File: config.mk
export PLATFORM = asap7
export DESIGN_NAME = nx_ctrl_byte_bridge
export DESIGN_NICKNAME = d
export VERILOG_FILES = /design/src/rtl/nx_ctrl_byte_bridge_pkg.sv /design/src/rtl/nx_ctrl_byte_bridge_serialiser.sv /design/src/rtl/nx_ctrl_byte_bridge.sv
export SDC_FILE = /design/constraint.sdc
export NUM_CORES = 1
export LEC_CHECK = 0
export BUFFER_PORTS_ARGS = -buffer_cell BUFx3_ASAP7_75t_R
export CAP_MARGIN = 5
export CORE_MARGIN = 1
export CORE_UTILIZATION = 45
export CORNER = TC
export CTS_BUF_LIST = BUFx4_ASAP7_75t_R
export DETAILED_ROUTE_END_ITERATION = 6
export PLACE_DENSITY = 0.69
export SYNTH_ARGS = -nofsm -noshare
export SYNTH_HDL_FRONTEND = slang
export SYNTH_SLANG_ARGS = --single-unit
File: constraint.sdc
# times in ps, capacitances in fF
create_clock -name clk_i -period 365 [get_ports clk_i]
set_input_delay 18.25 -clock clk_i [delete_from_list [all_inputs] [get_ports clk_i]]
set_output_delay 18.25 -clock clk_i [all_outputs]
set_load 1 [all_outputs]
File: src/rtl/nx_ctrl_byte_bridge_pkg.sv
// Shared definitions for the nx_control host byte bridge.
package nx_ctrl_byte_bridge_pkg;

    localparam int unsigned NX_MESSAGE_WIDTH = 32;

    typedef logic [NX_MESSAGE_WIDTH-1:0] nx_ctrl_req_t;
    typedef logic [NX_MESSAGE_WIDTH-1:0] nx_ctrl_resp_t;

    typedef enum logic {
        NX_BRIDGE_IDLE,
        NX_BRIDGE_SEND
    } nx_bridge_tx_state_t;

    function automatic int unsigned nx_bytes_per_msg(input int unsigned width);
        return width / 8;
    endfunction

endpackage

File: src/rtl/nx_ctrl_byte_bridge_serialiser.sv
// Response serialiser: latches one response word and emits it MSB byte first.
module nx_byte_serialiser
    import nx_ctrl_byte_bridge_pkg::*;
#(
    parameter int unsigned MSG_WIDTH = NX_MESSAGE_WIDTH
) (
    input  logic                 clk_i,
    input  logic                 rst_i,
    input  logic [MSG_WIDTH-1:0] i_word,
    input  logic                 i_word_valid,
    output logic                 o_word_ready,
    output logic [7:0]           o_byte,
    output logic                 o_byte_valid,
    input  logic                 i_byte_ready
);

    localparam int unsigned NB = nx_bytes_per_msg(MSG_WIDTH);
    localparam int unsigned CW = $clog2(NB) + 1;

    nx_bridge_tx_state_t  r_state;
    logic [MSG_WIDTH-1:0] r_word;
    logic [CW-1:0]        r_count;
    logic                 r_ready;
    logic                 r_valid;

    always_ff @(posedge clk_i or posedge rst_i) begin
        if (rst_i) begin
            r_state <= NX_BRIDGE_IDLE;
            r_word  <= '0;
            r_count <= '0;
            r_ready <= 1'b0;
            r_valid <= 1'b0;
        end else begin
            case (r_state)
                NX_BRIDGE_IDLE: begin
                    if (r_ready && i_word_valid) begin
                        r_word  <= i_word;
                        r_count <= '0;
                        r_ready <= 1'b0;
                        r_valid <= 1'b1;
                        r_state <= NX_BRIDGE_SEND;
                    end else begin
                        r_ready <= 1'b1;
                    end
                end
                NX_BRIDGE_SEND: begin
                    if (i_byte_ready) begin
                        r_word  <= r_word << 8;
                        r_count <= r_count + 1'b1;
                        // Last byte: ready rises the cycle after it leaves
                        if (r_count == CW'(NB - 1)) begin
                            r_valid <= 1'b0;
                            r_ready <= 1'b1;
                            r_state <= NX_BRIDGE_IDLE;
                        end
                    end
                end
                default: r_state <= NX_BRIDGE_IDLE;
            endcase
        end
    end

    assign o_word_ready = r_ready;
    assign o_byte_valid = r_valid;
    assign o_byte       = r_word[MSG_WIDTH-1 -: 8];

endmodule

File: src/rtl/nx_ctrl_byte_bridge.sv
// Host framing stage for nx_control: byte-to-request assembly with stale-frame
// timeout, and response-to-byte serialisation.
module nx_ctrl_byte_bridge
    import nx_ctrl_byte_bridge_pkg::*;
#(
    parameter int unsigned MSG_WIDTH = NX_MESSAGE_WIDTH,
    parameter int unsigned TIMEOUT   = 1024
) (
    input  logic                 clk_i,
    input  logic                 rst_i,
    input  logic [7:0]           host_rx_data_i,
    input  logic                 host_rx_valid_i,
    output logic                 host_rx_ready_o,
    output logic [7:0]           host_tx_data_o,
    output logic                 host_tx_valid_o,
    input  logic                 host_tx_ready_i,
    output logic [MSG_WIDTH-1:0] req_data_o,
    output logic                 req_valid_o,
    input  logic                 req_ready_i,
    input  logic [MSG_WIDTH-1:0] resp_data_i,
    input  logic                 resp_valid_i,
    output logic                 resp_ready_o,
    output logic                 frame_drop_o
);

    localparam int unsigned NB = nx_bytes_per_msg(MSG_WIDTH);
    localparam int unsigned CW = $clog2(NB) + 1;
    localparam int unsigned TW = (TIMEOUT > 0) ? $clog2(TIMEOUT + 1) : 1;

    logic [MSG_WIDTH-1:0] r_shift;
    logic [CW-1:0]        r_rx_count;
    logic [TW-1:0]        r_to_cnt;
    logic                 r_req_valid;
    logic                 r_rx_ready;
    logic                 r_drop;
    logic                 w_rx_acc;

    assign w_rx_acc = host_rx_valid_i && r_rx_ready;

    always_ff @(posedge clk_i or posedge rst_i) begin
        if (rst_i) begin
            r_shift     <= '0;
            r_rx_count  <= '0;
            r_to_cnt    <= '0;
            r_req_valid <= 1'b0;
            r_rx_ready  <= 1'b0;
            r_drop      <= 1'b0;
        end else begin
            r_drop <= 1'b0;

            // Registered copy of !req_valid so the ready output is 0 in reset
            if (r_req_valid) begin
                if (req_ready_i) begin
                    r_req_valid <= 1'b0;
                    r_rx_ready  <= 1'b1;
                end
            end else begin
                r_rx_ready <= 1'b1;
            end

            if (w_rx_acc) begin
                r_shift  <= {r_shift[MSG_WIDTH-9:0], host_rx_data_i};
                r_to_cnt <= '0;
                if (r_rx_count == CW'(NB - 1)) begin
                    r_rx_count  <= '0;
                    r_req_valid <= 1'b1;
                    r_rx_ready  <= 1'b0;
                end else begin
                    r_rx_count <= r_rx_count + 1'b1;
                end
            end else if (r_rx_count == '0) begin
                r_to_cnt <= '0;
            end else if (TIMEOUT != 0) begin
                // Expiry lands on the TIMEOUT-th idle cycle; counter never passes it
                if (r_to_cnt == TW'(TIMEOUT - 1)) begin
                    r_rx_count <= '0;
                    r_shift    <= '0;
                    r_to_cnt   <= '0;
                    r_drop     <= 1'b1;
                end else begin
                    r_to_cnt <= r_to_cnt + 1'b1;
                end
            end
        end
    end

    assign host_rx_ready_o = r_rx_ready;
    assign req_valid_o     = r_req_valid;
    assign req_data_o      = r_shift;
    assign frame_drop_o    = r_drop;

    nx_byte_serialiser #(
        .MSG_WIDTH (MSG_WIDTH)
    ) u_tx (
        .clk_i        (clk_i),
        .rst_i        (rst_i),
        .i_word       (resp_data_i),
        .i_word_valid (resp_valid_i),
        .o_word_ready (resp_ready_o),
        .o_byte       (host_tx_data_o),
        .o_byte_valid (host_tx_valid_o),
        .i_byte_ready (host_tx_ready_i)
    );

endmodule

Yosys cells after proc, flatten, opt, wreduce, memory -nomap -nowiden

Index checks and enable logic that the tools add are counted.

Reductions and logical operators: 8
Bitwise operators: 1
Add/subtract/negate cells: 3
Eq/ne operators: 7
Multiplexer cells: 39

Operators with widths:

| cell                                                   | number |
|---|---|
| 2-to-1 mux 32 bit                                      | 5 |
| one-hot mux 32 bit (2 select lines)                    | 1 |
| 2-to-1 mux 11 bit                                      | 3 |
| 2-to-1 mux 1 bit                                       | 20 |
| 2-to-1 mux 3 bit                                       | 6 |
| adder 11 x 1 -> 11 bit (second input constant)         | 1 |
| equality test 11 x 10 -> 1 bit (second input constant) | 1 |
| adder 3 x 1 -> 3 bit (second input constant)           | 2 |
| equality test 3 x 2 -> 1 bit (second input constant)   | 2 |
| != test 2 bit (second input constant)                  | 3 |
| one-hot mux 1 bit (2 select lines)                     | 3 |
| one-hot mux 3 bit (2 select lines)                     | 1 |
| AND reduction 2 bit                                    | 3 |
| logical NOT 3 bit                                      | 1 |
| AND reduction 3 bit                                    | 1 |
| logical AND 1 bit                                      | 2 |
| != test 2 x 1 -> 1 bit (second input constant)         | 1 |
| nonzero test 2 bit                                     | 1 |
| inverter 1 bit                                         | 1 |

Logic and storage cells: 69
Register bits: 87
Input port bits: 46

Longest topological paths before layout

Word-level depth: 4
Mapped depth: 5
Depth with buffers taken out: 4

Hierarchy

A second synthesis with hierarchy kept.

Cell total of the unflattened synthesis: 453
Area total of the unflattened synthesis: 65.741 um^2

By module, submodules not included:

| module              | area each (um^2) | cells an instance | times used |
|---|---|---|---|
| nx_ctrl_byte_bridge | 36.552           | 256               | 1 |
| nx_byte_serialiser  | 29.189           | 197               | 1 |

Worst setup path after synthesis

Ideal clock, no wire load.

Kind: reg2reg
Start point: register r_to_cnt[0]
End point: register r_shift[8], in the netlist req_data_o[8]
Cell stages (with the launch flop): 6
Arrival time: 297.1 ps
Setup slack: 59.4 ps
Required time: 356.5 ps
Buffers on the path: 1
Path through: DFFASRHQNx1 -> OR5x1 -> OR4x1 -> OR3x2 -> BUFx3 -> OA211x2

Longest elaborated chain between the ends: 3

Ends and longest elaborated chain:

| what                           | RTL line                  | RTL |
|---|---|---|
| start, declared                | nx_ctrl_byte_bridge.sv:32 | `logic [TW-1:0] r_to_cnt;` |
| start signal, assigned         | nx_ctrl_byte_bridge.sv:81 | `r_to_cnt <= r_to_cnt + 1'b1;` |
| equality test 11 x 10 -> 1 bit | nx_ctrl_byte_bridge.sv:75 | `if (r_to_cnt == TW'(TIMEOUT - 1)) begin` |
| nonzero test 2 bit (no line)   | -                         |  |
| AND reduction 2 bit (no line)  | -                         |  |
| end signal, assigned           | nx_ctrl_byte_bridge.sv:62 | `r_shift <= {r_shift[MSG_WIDTH-9:0], host_rx_data_i};` |
| end, declared                  | nx_ctrl_byte_bridge.sv:30 | `logic [MSG_WIDTH-1:0] r_shift;` |

Every way passes these cells.
A chain may end at the register's enable or synchronous reset.

Final worst setup path

Start point: register r_to_cnt[1]
End point: register r_shift[30], in the netlist req_data_o[30]

The elaborated chain is that of the path after synthesis.

==> out/results.md <==
* false — unrepaired setup endpoints after global routing
* 4.21 ps — skew final
* 0.0274 — GR M4 Demand/Resource
* 87 — total of flip-flops plus latches after synthesis
* 3 — deepest level of the CTS H-tree
* 0.459 — initial standard-cell utilization of the core
* 183 sq um — full die area
* 2 — CTS max path bufs
* 25 ps — clock-pin slew reported for the worst setup and hold paths after clock tree synthesis
* 152 ps — slew at the pin with the worst max-slew slack
* DFFASRHQNx1_ASAP7_75t_R — leading register cell type out of synthesis
* 422 ps — data required time of the critical path
* 0.141 — synthesized-area fraction occupied by and/or/nand/nor cells
* -3.04 ps — hold_ws
* 13,700 nW/um^2 — total power density per cell area
* 0 — adder and majority gate portion of the synthesized area
* 42 — number of placement rows
* M2 — grt peak-use layer
* 0.551 — fraction of the yosys area taken by sequential cells
* DFFASRHQNx1_ASAP7_75t_R 55%, OA211x2_ASAP7_75t_R 11%, NAND2x1_ASAP7_75t_R 7.8% — cells taking the most area after synthesis
* 0 — max-cap viol count
* primary input to asynchronous set/reset pin — Hold Crit Class
* 56 — pin count of the biggest net entering global routing
* 7 — final-report hold violation count
* 0.0783 — GRT Resource Usage Total
* 23 — Unique masters post-synth
* 32 ps — flop-to-flop setup slack
* 64 ps — clock network latency to the later pin of the worst-skew pair
* 91 — Top-Level Pins
* flip-flop — Worst setup SP type
* 0 — post-CTS setup buffers
* 4,063 — via count of the first global-routing pass
* flip-flop — Worst setup EP type
* 0.399 — proportion of layout cells with a drive suffix above 1
* 4 — detailed-routing iteration count for the pre-antenna-repair pass
* done — CTS tree
* 0.00453 V — Peak VDD IR
* 41.3 ps — worst-case setup slack after placement
* 0 ps — Total Negative Setup Slacks
* 6.22 — Vias per Instance
* 9 — cts bufs inserted
* 0.348 — Net Sw Frac
* 1 — number of warnings printed during yosys synthesis
* 87 — clk sinks
* 689 — count of filler cells inserted in the layout
* 0.540 — routability cong.
* 33 — highest fanout seen on the critical path
* 116 — initial DRC count
* 87 x DFFASRHQNx1_ASAP7_75t_R, 64 x INVx1_ASAP7_75t_R, 57 x OA211x2_ASAP7_75t_R, 53 x NAND2x1_ASAP7_75t_R, 28 x BUFx2_ASAP7_75t_R — most used standard cells in the synthesized netlist
* 394 — number of instances in the synthesized netlist
* 0 — remaining global-route overflow
* 0.175 — M2 track utilization from global routing
* hold timing — violated checks
* 376 uW — net switching component of the power
* 391 ps — Data arrival, critical path
* 13.5 um — Die Span Y
* 0.214 — compound-gate portion of the synthesized area
* DFFASRHQNx1_ASAP7_75t_R — most used standard cell by instance count after synthesis
* 784 um — HPWL after DPL
* 13.5 um — x dimension of the die
* 1.00 — Synth async-reset ratio
* 0.913 — final worst-path cycle share
* 634 — placed insts
* 0 — Detail Route Antenna Nets
* 90 — number of port buffers
* 3000 MHz — fmax
* 0.551 — post-synth top area share
* finished with violations — run status
* 0.148 — M3 Use GR
* BUFx4_ASAP7_75t_R — clock tree root buffer cell
* 0.00804 — area share of xor/xnor cells in the synthesized design
* 0 — Slew Viols, Final
* 0 — antenna fix cells
* 0 — total of cells resized after clock tree synthesis
* 0 — DRC violation count after routing
* 0.526 — slew margin rel.
* 703 uW — cell-internal power
* 0.142 — clock network fraction of design power
* 31.7 ps — crit path setup slack, layout
* 72.8 sq um — placement-stage cell area
* 31.4% — synthesis-to-finish area growth
* 59.8 sq um — cell area after technology mapping
* 0.422 — proportion of power drawn by combinational gates
* 4,417 — detailed-route via count
* 667 — post-layout net count
* flip-flop to flip-flop — Crit Path Category
* 60 — cts-stage hold buffer count
* 0.0530 uW — leakage power total
* 0 — endpoints failing setup
* 333 ps — time the final worst path needs with I/O delays and setup
* DFFASRHQNx1_ASAP7_75t_R — cell accounting for the most synthesized area
* 1840 um — wire length of the first global-routing pass
* 0.152 sq um — per-instance average area after synthesis
* 710 — number of cells in the finished layout apart from fillers
* 130 sq um — Floorplan Core Area
* 0.436 — sequential share of power
* compound AO/OA/AOI/OAI gates — combinational family with the most area after synthesis
* 1.58 um — drt wl/cell
* 78.6 sq um — area of all placed cells without fillers
* 1120 um — wire length reported by the detailed router
[power by group through the flow]
stage	Combinational, uW	Clock (uW)	Sequential, uW
2_1_floorplan	338	0	473
3_3_place_gp	442	0	477
3_5_place_dp	447	0	479
4_1_cts	459	156	471
5_1_grt	481	164	477
6_report	456	153	470
[worst max-delay path: stages, from the launching register on]
cell	delay (ps)
DFFASRHQNx1_ASAP7_75t_R	80
OR5x1_ASAP7_75t_R	66
OR4x1_ASAP7_75t_R	47
OR3x2_ASAP7_75t_R	69
OA211x2_ASAP7_75t_R	59
[path summary, 6_finish.rpt]
path / startpoint / cells after the start / to
worst max register to register: r_to_cnt[1]$_DFF_PP0_ / 4 / req_data_o[30]$_DFFE_PP0P_
max in group asynchronous: rst_i / 4 / req_data_o[29]$_DFFE_PP0P_
worst max-delay path: r_to_cnt[1]$_DFF_PP0_ / 4 / req_data_o[30]$_DFFE_PP0P_
min in group clk_i: host_rx_valid_i / 3 / r_to_cnt[1]$_DFF_PP0_
worst min-delay path: rst_i / 3 / u_tx.r_word[6]$_DFFE_PP0P_
worst min register to register: u_tx.r_word[21]$_DFFE_PP0P_ / 1 / u_tx.r_word[21]$_DFFE_PP0P_
[through the flow]
| step | power (uW) | util |
|---|---|---|
| final | 1080 | 0.603 |
| after global routing | 1120 | 0.603 |
| after CTS | 1090 | 0.603 |
| after detailed placement | 926 | 0.558 |
| after global placement | 919 | 0.558 |
| after floorplan | 811 | - |
[final cells by class]
| class | instances | area, sq um | area share |
|---|---|---|---|
| Clock buffer | 12 | 1.22 | 0.0156 |
| Clock inverter | 4 | 0.277 | 0.00352 |
| Inverter | 64 | 2.81 | 0.0358 |
| Multi-Input combinational cell | 211 | 21.7 | 0.276 |
| Sequential cell | 87 | 33.0 | 0.419 |
| Tap cell | 84 | 2.45 | 0.0312 |
| Tie cell | 87 | 3.81 | 0.0484 |
| Timing Repair Buffer | 161 | 13.4 | 0.170 |
[placed cells by master (no fill, tap or decap)]
cell and n:
AOI22x1_ASAP7_75t_R 2, NAND2x1_ASAP7_75t_R 53, OR3x2_ASAP7_75t_R 1, BUFx10_ASAP7_75t_R 1, OA21x2_ASAP7_75t_R 1, NOR2x1_ASAP7_75t_R 2
OAI21x1_ASAP7_75t_R 4, OR2x2_ASAP7_75t_R 3, BUFx2_ASAP7_75t_R 60, DFFASRHQNx1_ASAP7_75t_R 87, OA211x2_ASAP7_75t_R 57, BUFx3_ASAP7_75t_R 99
AND3x1_ASAP7_75t_R 18, INVx3_ASAP7_75t_R 1, BUFx4_ASAP7_75t_R 12, INVx4_ASAP7_75t_R 1, OR4x1_ASAP7_75t_R 4, TIEHIx1_ASAP7_75t_R 87
XOR2x2_ASAP7_75t_R 3, AND2x2_ASAP7_75t_R 7, INVx1_ASAP7_75t_R 63, AO21x1_ASAP7_75t_R 15, AO32x1_ASAP7_75t_R 8, OR3x1_ASAP7_75t_R 6
BUFx6f_ASAP7_75t_R 1, OR5x1_ASAP7_75t_R 1, INVx2_ASAP7_75t_R 3, AO22x1_ASAP7_75t_R 1, AOI21x1_ASAP7_75t_R 25
[metal layers]
| layer | routed length [um] | up-vias |
|---|---|---|
| M1 | - | 1681 |
| M2 | 418 | 2413 |
| M3 | 535 | 262 |
| M4 | 104 | 61 |
| M5 | 60 | 0 |
| M6 | 0 | 0 |
| M7 | 0 | - |
[registers in the layout, indices dropped and copies added, names as in the netlist]
register           flops
host_rx_ready_o        1
frame_drop_o           1
u_tx.o_byte_valid      1
u_tx.o_word_ready      1
u_tx.r_count           3
r_to_cnt              11
r_rx_count             3
u_tx.r_word           32
req_data_o            32
req_valid_o            1
u_tx.r_state           1
[logic make-up after synthesis]
family | after synthesis
AOI/OAI and AO/OA | 113
buffers and inverters | 95
and+or+nand+nor | 95
DFF | 87
other | 1
xor gates and xnor gates | 3
Power figures use the tool's default switching activity.
